## config.mk

```make
export PLATFORM = ihp-sg13g2
export DESIGN_NAME = serial_subtractor
export DESIGN_NICKNAME = d
export VERILOG_FILES = /design/src/rtl/alu_pkg.sv /design/src/rtl/chunk_adder.sv /design/src/rtl/serial_subtractor.sv
export SDC_FILE = /design/constraint.sdc
export NUM_CORES = 1
export LEC_CHECK = 0
export ABC_AREA = 1
export BUFFER_PORTS_ARGS = -buffer_cell sg13g2_buf_4
export CORE_MARGIN = 18
export CORE_UTILIZATION = 59
export DETAILED_ROUTE_END_ITERATION = 12
export PLACE_DENSITY_LB_ADDON = 0.25
export SYNTH_ARGS = -nofsm -noshare
export SYNTH_HDL_FRONTEND = slang
export SYNTH_SLANG_ARGS = --single-unit
export TNS_END_PERCENT = 10
```

## constraint.sdc

```tcl
create_clock -name clk -period 3.4 [get_ports clk]
set_clock_uncertainty 0.2 [all_clocks]
set_input_delay 0.17 -clock clk [delete_from_list [all_inputs] [get_ports clk]]
set_output_delay 0.17 -clock clk [all_outputs]
set_load 0.1 [all_outputs]
```

## src/rtl/alu_pkg.sv

```systemverilog
// ---------------------------------------------------------------------------
// alu_pkg
// Shared definitions for the serial arithmetic blocks.
//   DEF_WIDTH / DEF_CHUNK : default operand width and bits processed per cycle
//   state_e               : control states of the serial subtractor
// ---------------------------------------------------------------------------
package alu_pkg;

   localparam int DEF_WIDTH = 16;
   localparam int DEF_CHUNK = 4;

   typedef enum logic [1:0] {
      IDLE = 2'd0,
      RUN  = 2'd1,
      DONE = 2'd2
   } state_e;

endpackage : alu_pkg

```

## src/rtl/chunk_adder.sv

```systemverilog
// ---------------------------------------------------------------------------
// chunk_adder
// Purely combinational CHUNK-bit adder with carry in and carry out.
//   a, b : CHUNK-bit addends
//   cin  : carry in
//   s    : CHUNK-bit sum
//   cout : carry out of the top bit
// ---------------------------------------------------------------------------
module chunk_adder #(
   parameter int CHUNK = 4
) (
   input  logic [CHUNK-1:0] a,
   input  logic [CHUNK-1:0] b,
   input  logic             cin,
   output logic [CHUNK-1:0] s,
   output logic             cout
);

   always_comb begin
      {cout, s} = {1'b0, a} + {1'b0, b} + {{CHUNK{1'b0}}, cin};
   end

endmodule : chunk_adder

```

## src/rtl/serial_subtractor.sv

```systemverilog
// ---------------------------------------------------------------------------
// serial_subtractor
// Computes A - B one CHUNK-bit slice per clock (LSB slice first) as
// A + ~B + 1, with a valid/ready handshake on both sides.
//   clk       : clock, rising edge
//   rst_n     : asynchronous active-low reset
//   in_valid  : operands A/B present       in_ready  : block is idle
//   A, B      : minuend / subtrahend       D         : difference mod 2^WIDTH
//   out_valid : result present             out_ready : consumer takes result
//   Borrow    : unsigned A < B             Overflow  : signed overflow of A - B
// Build option: define SERIAL_SUBTRACTOR_SAT_EN to saturate D on signed
// overflow (most positive value if A is non-negative, else most negative).
// ---------------------------------------------------------------------------
module serial_subtractor
   import alu_pkg::*;
#(
   parameter int WIDTH = DEF_WIDTH,
   parameter int CHUNK = DEF_CHUNK
) (
   input  logic             clk,
   input  logic             rst_n,
   input  logic             in_valid,
   output logic             in_ready,
   input  logic [WIDTH-1:0] A,
   input  logic [WIDTH-1:0] B,
   output logic             out_valid,
   input  logic             out_ready,
   output logic [WIDTH-1:0] D,
   output logic             Borrow,
   output logic             Overflow
);

   localparam int NCHUNK = WIDTH / CHUNK;
   localparam int CNT_W  = (NCHUNK > 1) ? $clog2(NCHUNK) : 1;
   localparam logic [CNT_W-1:0] LAST = CNT_W'(NCHUNK - 1);

   if ((WIDTH % CHUNK) != 0 || WIDTH < 2) begin : g_bad_param
      $error("serial_subtractor: WIDTH must be >= 2 and a multiple of CHUNK");
   end

   state_e             state_q, state_d;
   logic [CNT_W-1:0]   cnt_q, cnt_d;
   logic [WIDTH-1:0]   a_q, a_d;        // minuend, progressively replaced by the sum
   logic [WIDTH-1:0]   b_q, b_d;        // inverted subtrahend, shifted down
   logic               carry_q, carry_d;
   logic               a_msb_q, a_msb_d;
   logic               b_msb_q, b_msb_d;
   logic [WIDTH-1:0]   d_q, d_d;
   logic               borrow_q, borrow_d;
   logic               ovf_q, ovf_d;

   logic [CHUNK-1:0]   slice_s;
   logic               slice_c;
   logic [WIDTH-1:0]   a_shift;
   logic [WIDTH-1:0]   b_shift;
   logic               ovf_w;
   logic [WIDTH-1:0]   sat_val;

   // One adder shared by every slice: the low CHUNK bits of the operand
   // registers always hold the slice currently being added.
   chunk_adder #(.CHUNK(CHUNK)) u_chunk_adder (
      .a    (a_q[CHUNK-1:0]),
      .b    (b_q[CHUNK-1:0]),
      .cin  (carry_q),
      .s    (slice_s),
      .cout (slice_c)
   );

   // The sum slice enters at the top of a_q as the consumed minuend slice
   // leaves at the bottom, so after NCHUNK cycles a_q holds the raw result.
   if (NCHUNK > 1) begin : g_multi
      assign a_shift = {slice_s, a_q[WIDTH-1:CHUNK]};
      assign b_shift = {{CHUNK{1'b0}}, b_q[WIDTH-1:CHUNK]};
   end else begin : g_single
      assign a_shift = slice_s;
      assign b_shift = '0;
   end

   always_comb begin
      ovf_w   = (a_msb_q != b_msb_q) && (a_shift[WIDTH-1] != a_msb_q);
      sat_val = a_msb_q ? {1'b1, {(WIDTH-1){1'b0}}} : {1'b0, {(WIDTH-1){1'b1}}};
   end

   always_comb begin
      state_d  = state_q;
      cnt_d    = cnt_q;
      a_d      = a_q;
      b_d      = b_q;
      carry_d  = carry_q;
      a_msb_d  = a_msb_q;
      b_msb_d  = b_msb_q;
      d_d      = d_q;
      borrow_d = borrow_q;
      ovf_d    = ovf_q;

      case (state_q)
         IDLE: begin
            if (in_valid) begin
               state_d = RUN;
               cnt_d   = '0;
               a_d     = A;
               b_d     = ~B;
               carry_d = 1'b1;
               a_msb_d = A[WIDTH-1];
               b_msb_d = B[WIDTH-1];
            end
         end
         RUN: begin
            a_d     = a_shift;
            b_d     = b_shift;
            carry_d = slice_c;
            if (cnt_q == LAST) begin
               // Counter holds at LAST; it is only restarted by the next accept.
               state_d  = DONE;
               borrow_d = ~slice_c;
               ovf_d    = ovf_w;
`ifdef SERIAL_SUBTRACTOR_SAT_EN
               d_d      = ovf_w ? sat_val : a_shift;
`else
               d_d      = a_shift;
`endif
            end else begin
               cnt_d = cnt_q + CNT_W'(1);
            end
         end
         DONE: begin
            if (out_ready) begin
               state_d = IDLE;
            end
         end
         default: begin
            state_d = IDLE;
         end
      endcase
   end

   always_ff @(posedge clk or negedge rst_n) begin
      if (!rst_n) begin
         state_q  <= IDLE;
         cnt_q    <= '0;
         a_q      <= '0;
         b_q      <= '0;
         carry_q  <= 1'b0;
         a_msb_q  <= 1'b0;
         b_msb_q  <= 1'b0;
         d_q      <= '0;
         borrow_q <= 1'b0;
         ovf_q    <= 1'b0;
      end else begin
         state_q  <= state_d;
         cnt_q    <= cnt_d;
         a_q      <= a_d;
         b_q      <= b_d;
         carry_q  <= carry_d;
         a_msb_q  <= a_msb_d;
         b_msb_q  <= b_msb_d;
         d_q      <= d_d;
         borrow_q <= borrow_d;
         ovf_q    <= ovf_d;
      end
   end

   assign in_ready  = (state_q == IDLE);
   assign out_valid = (state_q == DONE);
   assign D         = d_q;
   assign Borrow    = borrow_q;
   assign Overflow  = ovf_q;

endmodule : serial_subtractor

```

* After elaboration in Yosys (flattened, before gate mapping)
Index checks and enable logic that the tools add are counted.
** Word-level totals
- Register bits after elaboration :: 57
- Word-level logic and storage cells :: 45
** Cells by class
- $add $sub $neg :: 3
- Eq/ne operators :: 9
- Muxes and demuxes :: 13
- Bitwise logic cells :: 2
- Reductions and logical operators :: 8
** Operator list (number)
- $pmux 16 s2 :: 2
- $mux 16 :: 2
- $not 16->16 :: 1
- $mux 2 :: 5
- $ne 2x2->1 const B :: 3
- $pmux 2 s3 :: 1
- $reduce_and 2->1 :: 3
- $reduce_and 3->1 :: 2
- $add 4x4->5 :: 1
- $add 5x1->5 :: 1
- $eq 2x2->1 const B :: 2
- $pmux 2 s2 :: 1
- $add 2x1->2 const B :: 1
- $eq 2x1->1 const B :: 1
- $logic_not 2->1 :: 1
- $ne 1x1->1 :: 2
- $ne 2x1->1 const B :: 1
- $pmux 1 s2 :: 1
- $reduce_bool 2->1 :: 1
- $logic_and 1x1->1 :: 1
- $mux 1 :: 1
- $not 1->1 :: 1

* Longest topological paths before layout
Gate-level depths: netlist (run 1).
- Depth in word-level cells :: 4
- Mapped depth :: 11
- Depth with buffers taken out :: 11

* Hierarchy
A second synthesis (run 1) with hierarchy kept.
** Second synthesis, totals
- Cells, all modules :: 376
- Area, all modules :: 5276.3 µm²
** By module, submodules not included
- serial_subtractor :: times used 1, cells an instance 352, area each 5036.8 µm², sequential area each 2792.4 µm²
- chunk_adder :: times used 1, cells an instance 24, area each 239.5 µm², sequential area each 0.0 µm²

* Worst setup path before layout (run 1)
No wires, ideal clock.
- Kind :: register to register
- Start :: register state_q[0]
- End :: register b_q[15]
- Setup time :: 117 ps
- Arrival :: 1484 ps
- Required time :: 3083 ps
- Slack :: 1599 ps
- Cell stages (with the launch flop) :: 5
- Path buffers :: 0
- Clock period less this slack :: 1801 ps
- Cells stage by stage :: dfrbpq_1 nor2_1 nand2_1 nor2_1 a21o_1
** Between the ends
- Cells in the longest elaborated chain, start to end :: 3
- Elaborated cells between the ends (all ways) :: 6
- Classes of those cells :: eq/ne (2); mux (1); reduce/logical (3)
** RTL lines
- from (decl) :: RTL line serial_subtractor.sv:41 : state_e state_q, state_d;
- from (signal assigned) :: RTL line serial_subtractor.sv:150 : state_q <= state_d;
- $logic_not 2->1 *
- via in_ready :: RTL line serial_subtractor.sv:23 : output logic in_ready,
- $ne 2x2->1 (no line) / $reduce_bool 2->1 (equally long branches)
- $reduce_and 2->1 (no line)
- to (signal assigned) :: RTL line serial_subtractor.sv:142 : b_q <= '0;
- to (signal assigned) :: RTL line serial_subtractor.sv:153 : b_q <= b_d;
- to (decl) :: RTL line serial_subtractor.sv:44 : logic [WIDTH-1:0] b_q, b_d;
The timed path passes the listed nets; every way through them passes the cells marked *.
A chain may end at the register's enable or synchronous reset.

* Final worst setup path (run 1)
- Start :: register state_q[0]
- End :: register b_q[14]
** Between the ends
- Cells in the longest elaborated chain, start to end :: 3
- Elaborated cells between the ends (all ways) :: 6
- Classes of those cells :: eq/ne (2); mux (1); reduce/logical (3)
** RTL lines
- $eq 2x1->1 / $logic_not 2->1 (equally long branches) :: RTL line serial_subtractor.sv:96 : case (state_q)
- $reduce_bool 2->1 (no line) / $ne 2x2->1 (equally long branches)
- $reduce_and 2->1 (no line)
Several ways; a longest one is shown, not always the timed one.

==> out/results.tsv, run 1 <==
metric	value	unit
outcome	finished, violations left	
violations	fanout limit	
synth_area	0.00480	sq mm
synth-xor-area-share	1.81	%
num_antenna_cells	0	
row_count	23	
yosysWarnings	1	
required	3.41	ns
avgViaCountPerCell	5.61	
vdd_drop_max	4.25	mV
end_kind	flop	
post_synth_mux_area_share	0	%
initial_utilization	61.5	%
die_w	126	um
drtAntennaViolNets	0	
clock-root-buffer	buf_4	
gp_congestion	0.470	
cp_data_arrival_time	1.75	ns
num-fill-cells	274	
pin_count	56	
grt_max_degree	17	
timing.final.ws_setup	1.66	ns
vias	2408	
io_buffers	55	
r2r_cells	7	
core_area	0.00780	sq mm
leakage	135	nW
setup_viol_count_final	0	
synth_nets	334	
synthDominantCellAreaShare	58.2	%
postSynthCellCount	298	
drv_slew	0	
yosys.area.top_type	dfrbpq_1	
clock_sinks	57	
rsz0062_at_grt	false	
cts_made_buffers	17	
min_from	in_valid	
drv_fanout	1	
cts_max_path_buffers	2	
post-cts-setup-buffer-count	0	
tightest_slew	0.311	ns
synth.distinct_cells	18	
drc	0	
pre_cts_slack	1.81	ns
synth_area_leaders	dfrbpq_1 58%, a21oi_1 8.9%, o21ai_1 7.4%	
tns	0	ns
dpl.hpwl	6.98	mm
slew_headroom	87.6	%
synth_comb_area_leader	compound AO/OA/AOI/OAI gates	
cts_tree	built	
cts_resized	0	
hold_depth	4	
nWellTaps	0	
nets	460	
multi_input_area	0.00170	sq mm
whs	0.0270	ns
fmax	0.574	GHz
area_growth_syn_to_layout	39.2	%
dieArea	0.0159	sq mm
avgSynthCellArea	16.1	sq um
insertion_delay	0.33	ns
hp-class	input port to flop	
wl_per_cell	23.4	um
grt_pass1_vias	2442	
antenna_found_initial	0	
r2r-end	b_q[14]	
min_to	b_q[12]	
finalWirelength	10.0	mm
drtPass1Iterations	4	
grt_pass1_wl	15.9	mm
criticalPathCategory	flop to flop	
cellPowerDensity	514	mW/mm^2
cp-start-kind	flop	
maxCapViolations	0	
gr-total-overflow	0	
regArea	0.00279	sq mm
cts_max_level	4	
synth-seq-cells	57	
cp_max_fo	7	
slowest_stage	dlygate4sd3_1	
path_cells	inv_2, a21oi_1, buf_1, inv_1, nand2_1, o21ai_1, dlygate4sd3_1	
ys_seq_area_share	58.2	%
period_share	51.3	%
period_needed	1.74	ns
die_h	126	um
finalPower	0.00344	W
final_hold_viol_count	0	
synth_compound_area_share	17.3	%
reg2reg_from	state_q[0]	
synth_simple_gate_area_share	16.3	%
drive_gt1_share	17.9	%
max_stage_delay	0.38	ns
rrSetupSlack	1.66	ns
clk_pin_slew_worst_paths	0.03	ns
drt_iter0_markers	124	
track_usage	9.37	%
## per-layer routing
layer / vias to the layer above / GRT usage, % / wire length [um] / part of all wire, %
Metal1: 1278 / - / - / -
Metal2: 1063 / 26.2 / 5790 / 58
Metal3: 67 / 12.9 / 3900 / 39
Metal4: 0 / 0.151 / 346 / 3.4
Metal5: - / 0 / 0 / 0
## power breakdown
part / total, W / switching, W / internal [W]
combinational: 0.00139 / 0.000958 / 0.000433
clock: 0.000553 / 0.000193 / 0.000359
sequential: 0.00149 / 0.000126 / 0.00137
total: 0.00344 / 0.00128 / 0.00216
## how the worst max path moves through the flow
| stage | from | endpoint | slack (ns) | depth (start not counted) |
|---|---|---|---|---|
| finish | state_q[0] | b_q[14] | 1.66 | 7 |
| global route | state_q[0] | b_q[14] | 1.54 | 7 |
| CTS | state_q[0] | b_q[14] | 1.71 | 7 |
| detailed placement | state_q[0] | b_q[4] | 1.81 | 9 |
| global placement | state_q[0] | b_q[1] | 1.88 | 9 |
| floorplan | state_q[0] | b_q[15] | 1.60 | 4 |
## cell usage after synthesis
library cell / instances
xnor2_1: 1
dfrbpq_1: 57
inv_1: 24
buf_1: 11
nor2_2: 1
nand3_1: 4
nand2_1: 48
o21ai_1: 39
nor2_1: 47
inv_4: 2
buf_8: 3
nor3_2: 1
inv_2: 1
nor2b_1: 2
a21oi_1: 47
nand2b_1: 1
xor2_1: 5
a21o_1: 4
## repair_timing
item,4_1_cts,5_1_grt
hold buffers,36,0
hold endpoints to repair,38,0
endpoints found under the setup margin,0,0
## layout by cell type (no fill, tap or decap), drive strengths merged
| master | count |
|---|---|
| nor2 | 48 |
| buf | 102 |
| nor2b | 2 |
| inv | 34 |
| nand2b | 1 |
| dfrbpq | 57 |
| dlygate4sd3 | 36 |
| xnor2 | 1 |
| xor2 | 5 |
| nor3 | 1 |
| nand2 | 48 |
| a21o | 4 |
| nand3 | 4 |
| a21oi | 47 |
| o21ai | 39 |
## metrics by stage
step / cells / instance area (sq um) / util (%)
5_1_grt: 429 / 6680 / 85.7
2_1_floorplan: 298 / 4800 / -
6_report: 429 / 6680 / 85.7
3_5_place_dp: 369 / 5670 / 72.6
4_1_cts: 429 / 6680 / 85.7
3_3_place_gp: 369 / 5670 / 72.6
## cell families (layout without fill, tap and decap cells)
| family | count (synthesis) | after routing |
|---|---|---|
| AO/OA/AOI/OAI | 90 | 90 |
| AND/OR/NAND/NOR | 104 | 104 |
| XOR/XNOR | 6 | 6 |
| buffers and inverters | 41 | 172 |
| flip-flops | 57 | 57 |
## critical path: cells and delay by family (launching register included)
family / cells / cell delay (ns)
buffers and inverters: 4 / 0.80
AND/OR/NAND/NOR: 1 / 0.06
AO/OA/AOI/OAI: 2 / 0.30
flip-flops: 1 / 0.26
## area by class of cell
class / instances / area share [%]
clock buffer: 17 / 5.86
clock inverter: 7 / 0.570
inverter: 27 / 2.39
multi-input combinational: 200 / 25.4
sequential: 57 / 41.8
timing repair buffer: 121 / 24.0
## sequential cells by signal, indices dropped and copies added (netlist names)
signal    cells
Borrow        1
Overflow      1
a_msb_q       1
carry_q       1
a_q          16
state_q       2
cnt_q         2
D            16
b_msb_q       1
b_q          16
No activity file was read; power rests on OpenSTA's default activity.
==> inputs of run 2 (changes only) <==
--- a/config.mk
+++ b/config.mk
@@ -8,7 +8,7 @@
 export ABC_AREA = 1
 export BUFFER_PORTS_ARGS = -buffer_cell sg13g2_buf_4
 export CORE_MARGIN = 18
-export CORE_UTILIZATION = 59
+export CORE_UTILIZATION = 55
 export DETAILED_ROUTE_END_ITERATION = 12
 export PLACE_DENSITY_LB_ADDON = 0.25
 export SYNTH_ARGS = -nofsm -noshare
==> constraint.sdc (replaced) <==
create_clock -name clk -period 1.8 [get_ports clk]
set_clock_uncertainty 0.2 [all_clocks]
set_input_delay 0.09 -clock clk [delete_from_list [all_inputs] [get_ports clk]]
set_output_delay 0.09 -clock clk [all_outputs]
set_load 0.1 [all_outputs]
==> run 2 against run 1 <==
Against the previous run:
- critical path type unchanged
- routed wire length shrank 1.3%
- critical path depth is the same
- clock power grew 88%
- the flow still finishes with violations (fanout limit)
- via count grew 0.54%
- first-iteration DRC count grew 14%
- non-clock buffer count grew 9
- sequential share of layout area shrank 0.79 points
- maximum frequency grew 2.5%
- register-to-register slack lost 1.6 ns
- count of clock-buffer cells in the layout is the same
- sequential power grew 89%
==> out/results.tsv, run 2 (same netlist as run 1, synthesis figures left out) <==
metric	value	unit
criticalPathCategory	flop to flop	
maxCapViolations	0	
grt_pass1_vias	2498	
gr-total-overflow	0	
drtAntennaViolNets	0	
cts_tree	built	
drv_fanout	1	
final_hold_viol_count	0	
row_count	24	
violations	fanout limit	
vdd_drop_max	12.2	mV
num_antenna_cells	0	
period_share	94.5	%
cp_max_fo	8	
grtUsagemetal2	24.4	%
cellPowerDensity	955	mW/mm^2
die_h	129	um
nWellTaps	0	
clk_pin_slew_worst_paths	0.03	ns
cts_max_level	4	
insertion_delay	0.33	ns
clock_sinks	57	
vias	2421	
pre_cts_slack	0.305	ns
grt_pass1_wl	15.9	mm
wl_per_cell	22.6	um
area_growth_syn_to_layout	42.0	%
cp_data_arrival_time	1.71	ns
num-fill-cells	321	
final_cell_mix	57 x buf_4, 56 x dfrbpq_1, 48 x nand2_1	
drt_iter0_markers	141	
nets	469	
drc	0	
multi_input_area	0.00170	sq mm
cts_made_buffers	17	
tns	0	ns
die_w	129	um
required	1.81	ns
regArea	0.00279	sq mm
timing.final.ws_setup	0.0989	ns
io_buffers	55	
slew_headroom	91.3	%
core_area	0.00845	sq mm
cp-start-kind	flop	
pin_count	56	
antenna_found_initial	0	
leakage	167	nW
drv_slew	0	
setup_viol_count_final	0	
top_usage_layer	Metal2	
finalWirelength	9.92	mm
drtPass1Iterations	4	
dpl.hpwl	6.95	mm
track_usage	8.86	%
fmax	0.588	GHz
final_common_cell	buf_4	
cts_max_path_buffers	2	
gp_congestion	0.473	
end_kind	flop	
initial_utilization	56.8	%
metal3_usage	12.5	%
rsz0062_at_grt	false	
grtUsagemetal4	0	%
outcome	finished, violations left	
avgViaCountPerCell	5.53	
clock-root-buffer	buf_4	
tightest_slew	0.218	ns
period_needed	1.70	ns
dieArea	0.0168	sq mm
hp-class	flop to flop	
whs	0.0933	ns
grt_max_degree	17	
drive_gt1_share	18.3	%
-- run 2: changes by cell type in the layout (fill, tap and decap cells not counted), sizes merged --
| cell | before | now |
|---|---|---|
| buf | 102 | 105 |
| dlygate4sd3 | 36 | 42 |
-- run 2: critical path, cell delays in order, from the launching register on --
cell,delay (ns)
dfrbpq_2,0.22
nor2_2,0.10
nand2_1,0.09
buf_4,0.11
nor2_1,0.05
dlygate4sd3_1,0.38
a21oi_1,0.04
dlygate4sd3_1,0.39
-- run 2: path summary, 6_finish.rpt --
path	slack (ns)	cells after the start	endpoint	startpoint
max	0.1	7	b_msb_q	state_q[0]
min	0.09	2	D[9]	D[9]
max reg2reg	0.1	7	b_msb_q	state_q[0]
min reg2reg	0.09	2	D[9]	D[9]
max in group asynchronous	0.74	4	b_q[1]	rst_n
min in group asynchronous	0.14	2	Borrow	rst_n
-- run 2: stage by stage --
step | power [W] | utilization [%] | cell area [sq um] | instances
final | 0.00651 | 80.7 | 6820 | 438
after global routing | 0.00688 | 80.7 | 6820 | 438
after CTS | 0.00649 | 80.6 | 6810 | 438
after detailed placement | 0.00531 | 67.4 | 5690 | 372
after global placement | 0.00523 | 67.4 | 5690 | 372
after floorplan | 0.00465 | - | 4800 | 298
-- run 2: repair_timing --
item	CTS	global route
endpoints found under the hold margin	44	0
gates resized for setup	0	3
setup endpoints to repair	0	1
hold buffers	42	0
setup buffers	0	0
-- run 2: area by class of cell --
type | count | share of cell area [%]
sequential | 57 | 41.0
multi-input combinational | 200 | 25.0
clock inverter | 7 | 0.559
timing repair buffer | 130 | 25.4
clock buffer | 17 | 5.75
inverter | 27 | 2.34
-- run 2: layer usage --
| metal | wire length [um] | up-vias |
|---|---|---|
| Metal5 | 0 | - |
| Metal4 | 304 | 0 |
| Metal3 | 3900 | 58 |
| Metal1 | - | 1294 |
| Metal2 | 5710 | 1069 |
-- run 2: report_power, final --
part           internal [W]  total [W]  switching [W]
logic              0.000877    0.00265        0.00177
registers           0.00259    0.00282       0.000228
clock network      0.000679    0.00104       0.000366
==> inputs of run 3 (changes only) <==
--- a/config.mk
+++ b/config.mk
@@ -8,7 +8,7 @@
 export ABC_AREA = 1
 export BUFFER_PORTS_ARGS = -buffer_cell sg13g2_buf_4
 export CORE_MARGIN = 18
-export CORE_UTILIZATION = 55
+export CORE_UTILIZATION = 59
 export DETAILED_ROUTE_END_ITERATION = 12
 export PLACE_DENSITY_LB_ADDON = 0.25
 export SYNTH_ARGS = -nofsm -noshare
==> constraint.sdc (replaced) <==
create_clock -name clk -period 2.1 [get_ports clk]
set_clock_uncertainty 0.2 [all_clocks]
set_input_delay 0.105 -clock clk [delete_from_list [all_inputs] [get_ports clk]]
set_output_delay 0.105 -clock clk [all_outputs]
set_load 0.1 [all_outputs]
==> run 3 against run 2 <==
Against the previous run:
- the run still ends with fanout limit unresolved
- sequential share of layout area increased by 0.18 points
- global-route usage increased by 1.6 points
- design area decreased by 0.51%
- count of clock-buffer cells in the layout unchanged
- setup slack improved by 0.25 ns
- final cell count decreased by 0.46%
- register-to-register slack improved by 0.25 ns
- via count increased by 7.3%
- first-iteration DRC count increased by 33%
- non-clock buffer count decreased by 2
- critical path depth decreased by 1
- largest cell class unchanged
- largest power group unchanged
==> out/results.tsv, run 3 (same netlist as run 1, synthesis figures left out) <==
metric	value	unit
num-fill-cells	257	
nWellTaps	0	
nets	467	
gr-total-overflow	0	
required	2.11	ns
fmax	0.571	GHz
die_h	126	um
slew_headroom	89.5	%
path_cells	nor2_1, nand2_1, nor2_1, dlygate4sd3_1, a21oi_1, dlygate4sd3_1	
final_hold_viol_count	0	
drt_iter0_markers	188	
post-cts-setup-buffer-count	0	
drc	0	
num_antenna_cells	0	
cts_max_level	4	
dpl.hpwl	6.99	mm
avgViaCountPerCell	5.96	
cp_data_arrival_time	1.76	ns
vias	2598	
tightest_slew	0.264	ns
drv_slew	0	
finalWirelength	11.3	mm
rsz0062_at_grt	false	
timing.final.ws_setup	0.349	ns
startpoint	state_q[0]	
io_buffers	55	
drive_gt1_share	17.9	%
max_stage_delay	0.39	ns
wl_per_cell	25.8	um
area_growth_syn_to_layout	41.3	%
route.metal4.wl	647	um
antenna_found_initial	0	
outcome	finished, violations left	
dieArea	0.0159	sq mm
clk_pin_slew_worst_paths	0.03	ns
track_usage	10.4	%
cts_made_buffers	17	
period_needed	1.75	ns
drtAntennaViolNets	0	
hp-class	flop to flop	
cellPowerDensity	837	mW/mm^2
maxCapViolations	0	
slowest_stage	dlygate4sd3_1	
violations	fanout limit	
leakage	132	nW
hold_depth	2	
reg2reg_from	state_q[0]	
dr_wl_metal3	4.17	mm
grt_pass1_wl	17.6	mm
drtPass1Iterations	4	
core_area	0.00780	sq mm
pre_cts_slack	0.494	ns
routed.top_layer	Metal4	
die_w	126	um
insertion_delay	0.33	ns
setup_viol_count_final	0	
clock_sinks	57	
cts_tree	built	
period_share	83.4	%
gp_congestion	0.470	
cts_resized	0	
grt_pass1_vias	2581	
clock-root-buffer	buf_4	
end_kind	flop	
min_from	D[15]	
drv_fanout	1	
cts_max_path_buffers	2	
cp-start-kind	flop	
r2r_cells	6	
grt_max_degree	17	
final_cell_mix	57 x dfrbpq_1, 56 x buf_4, 48 x nand2_1	
tns	0	ns
vdd_drop_max	6.96	mV
pin_count	56	
cp_max_fo	7	
criticalPathCategory	flop to flop	
wl_metal2	6.45	mm
row_count	23	
final_common_cell	dfrbpq_1	
finalPower	0.00567	W
initial_utilization	61.5	%
-- run 3: changes by cell type in the layout (fill, tap and decap cells not counted), sizes merged --
cell,before,now
buf,105,104
dlygate4sd3,42,41
-- run 3: final timing paths --
path                            slack [ns]         end
worst max-delay path                  0.35     a_msb_q
worst min-delay path                  0.09       D[15]
worst max register to register        0.35     a_msb_q
worst min register to register        0.09       D[15]
max in group asynchronous             1.04      b_q[1]
min in group asynchronous             0.15  state_q[1]
-- run 3: layer usage --
layer | up-vias | track usage [%]
Metal3 | 109 | 13.6
Metal5 | - | 0
Metal2 | 1206 | 30.0
Metal4 | 0 | 0.452
Metal1 | 1283 | -
-- run 3: critical path: cells and delay by family (launching register included) --
kind	cells	cell delay, ns
AO/OA/AOI/OAI	1	0.03
flip-flops	1	0.25
AND/OR/NAND/NOR	3	0.37
buffers and inverters	2	0.78
-- run 3: through the flow --
stage               util [%]  std cells  hold slack, ns  area [sq um]
global placement        72.8        371          0.0575          5680
detailed placement      72.8        371          0.0621          5680
floorplan                  -        298         -0.0135          4800
finish                  86.9        436          0.0922          6780
CTS                     86.9        436          0.0935          6780
global route            86.9        436           0.106          6780
-- run 3: what timing repair did --
action | in CTS | in global routing
hold buffers | 41 | 0
setup endpoints to repair | 0 | 0
endpoints found under the hold margin | 45 | 0
-- run 3: cell type report --
cell class              count  area [sq um]  area share, %
multi-input cells         200          1700           25.0
clock inverters             7          38.1          0.562
repair buffers            128          1700           25.1
clock buffers              17           392           5.78
inverters                  27           160           2.35
flip-flops and latches     57          2790           41.2
-- run 3: power by group --
group	switching, W	internal [W]
combinational	0.00159	0.000744
sequential	0.000212	0.00222
clock	0.000335	0.000583
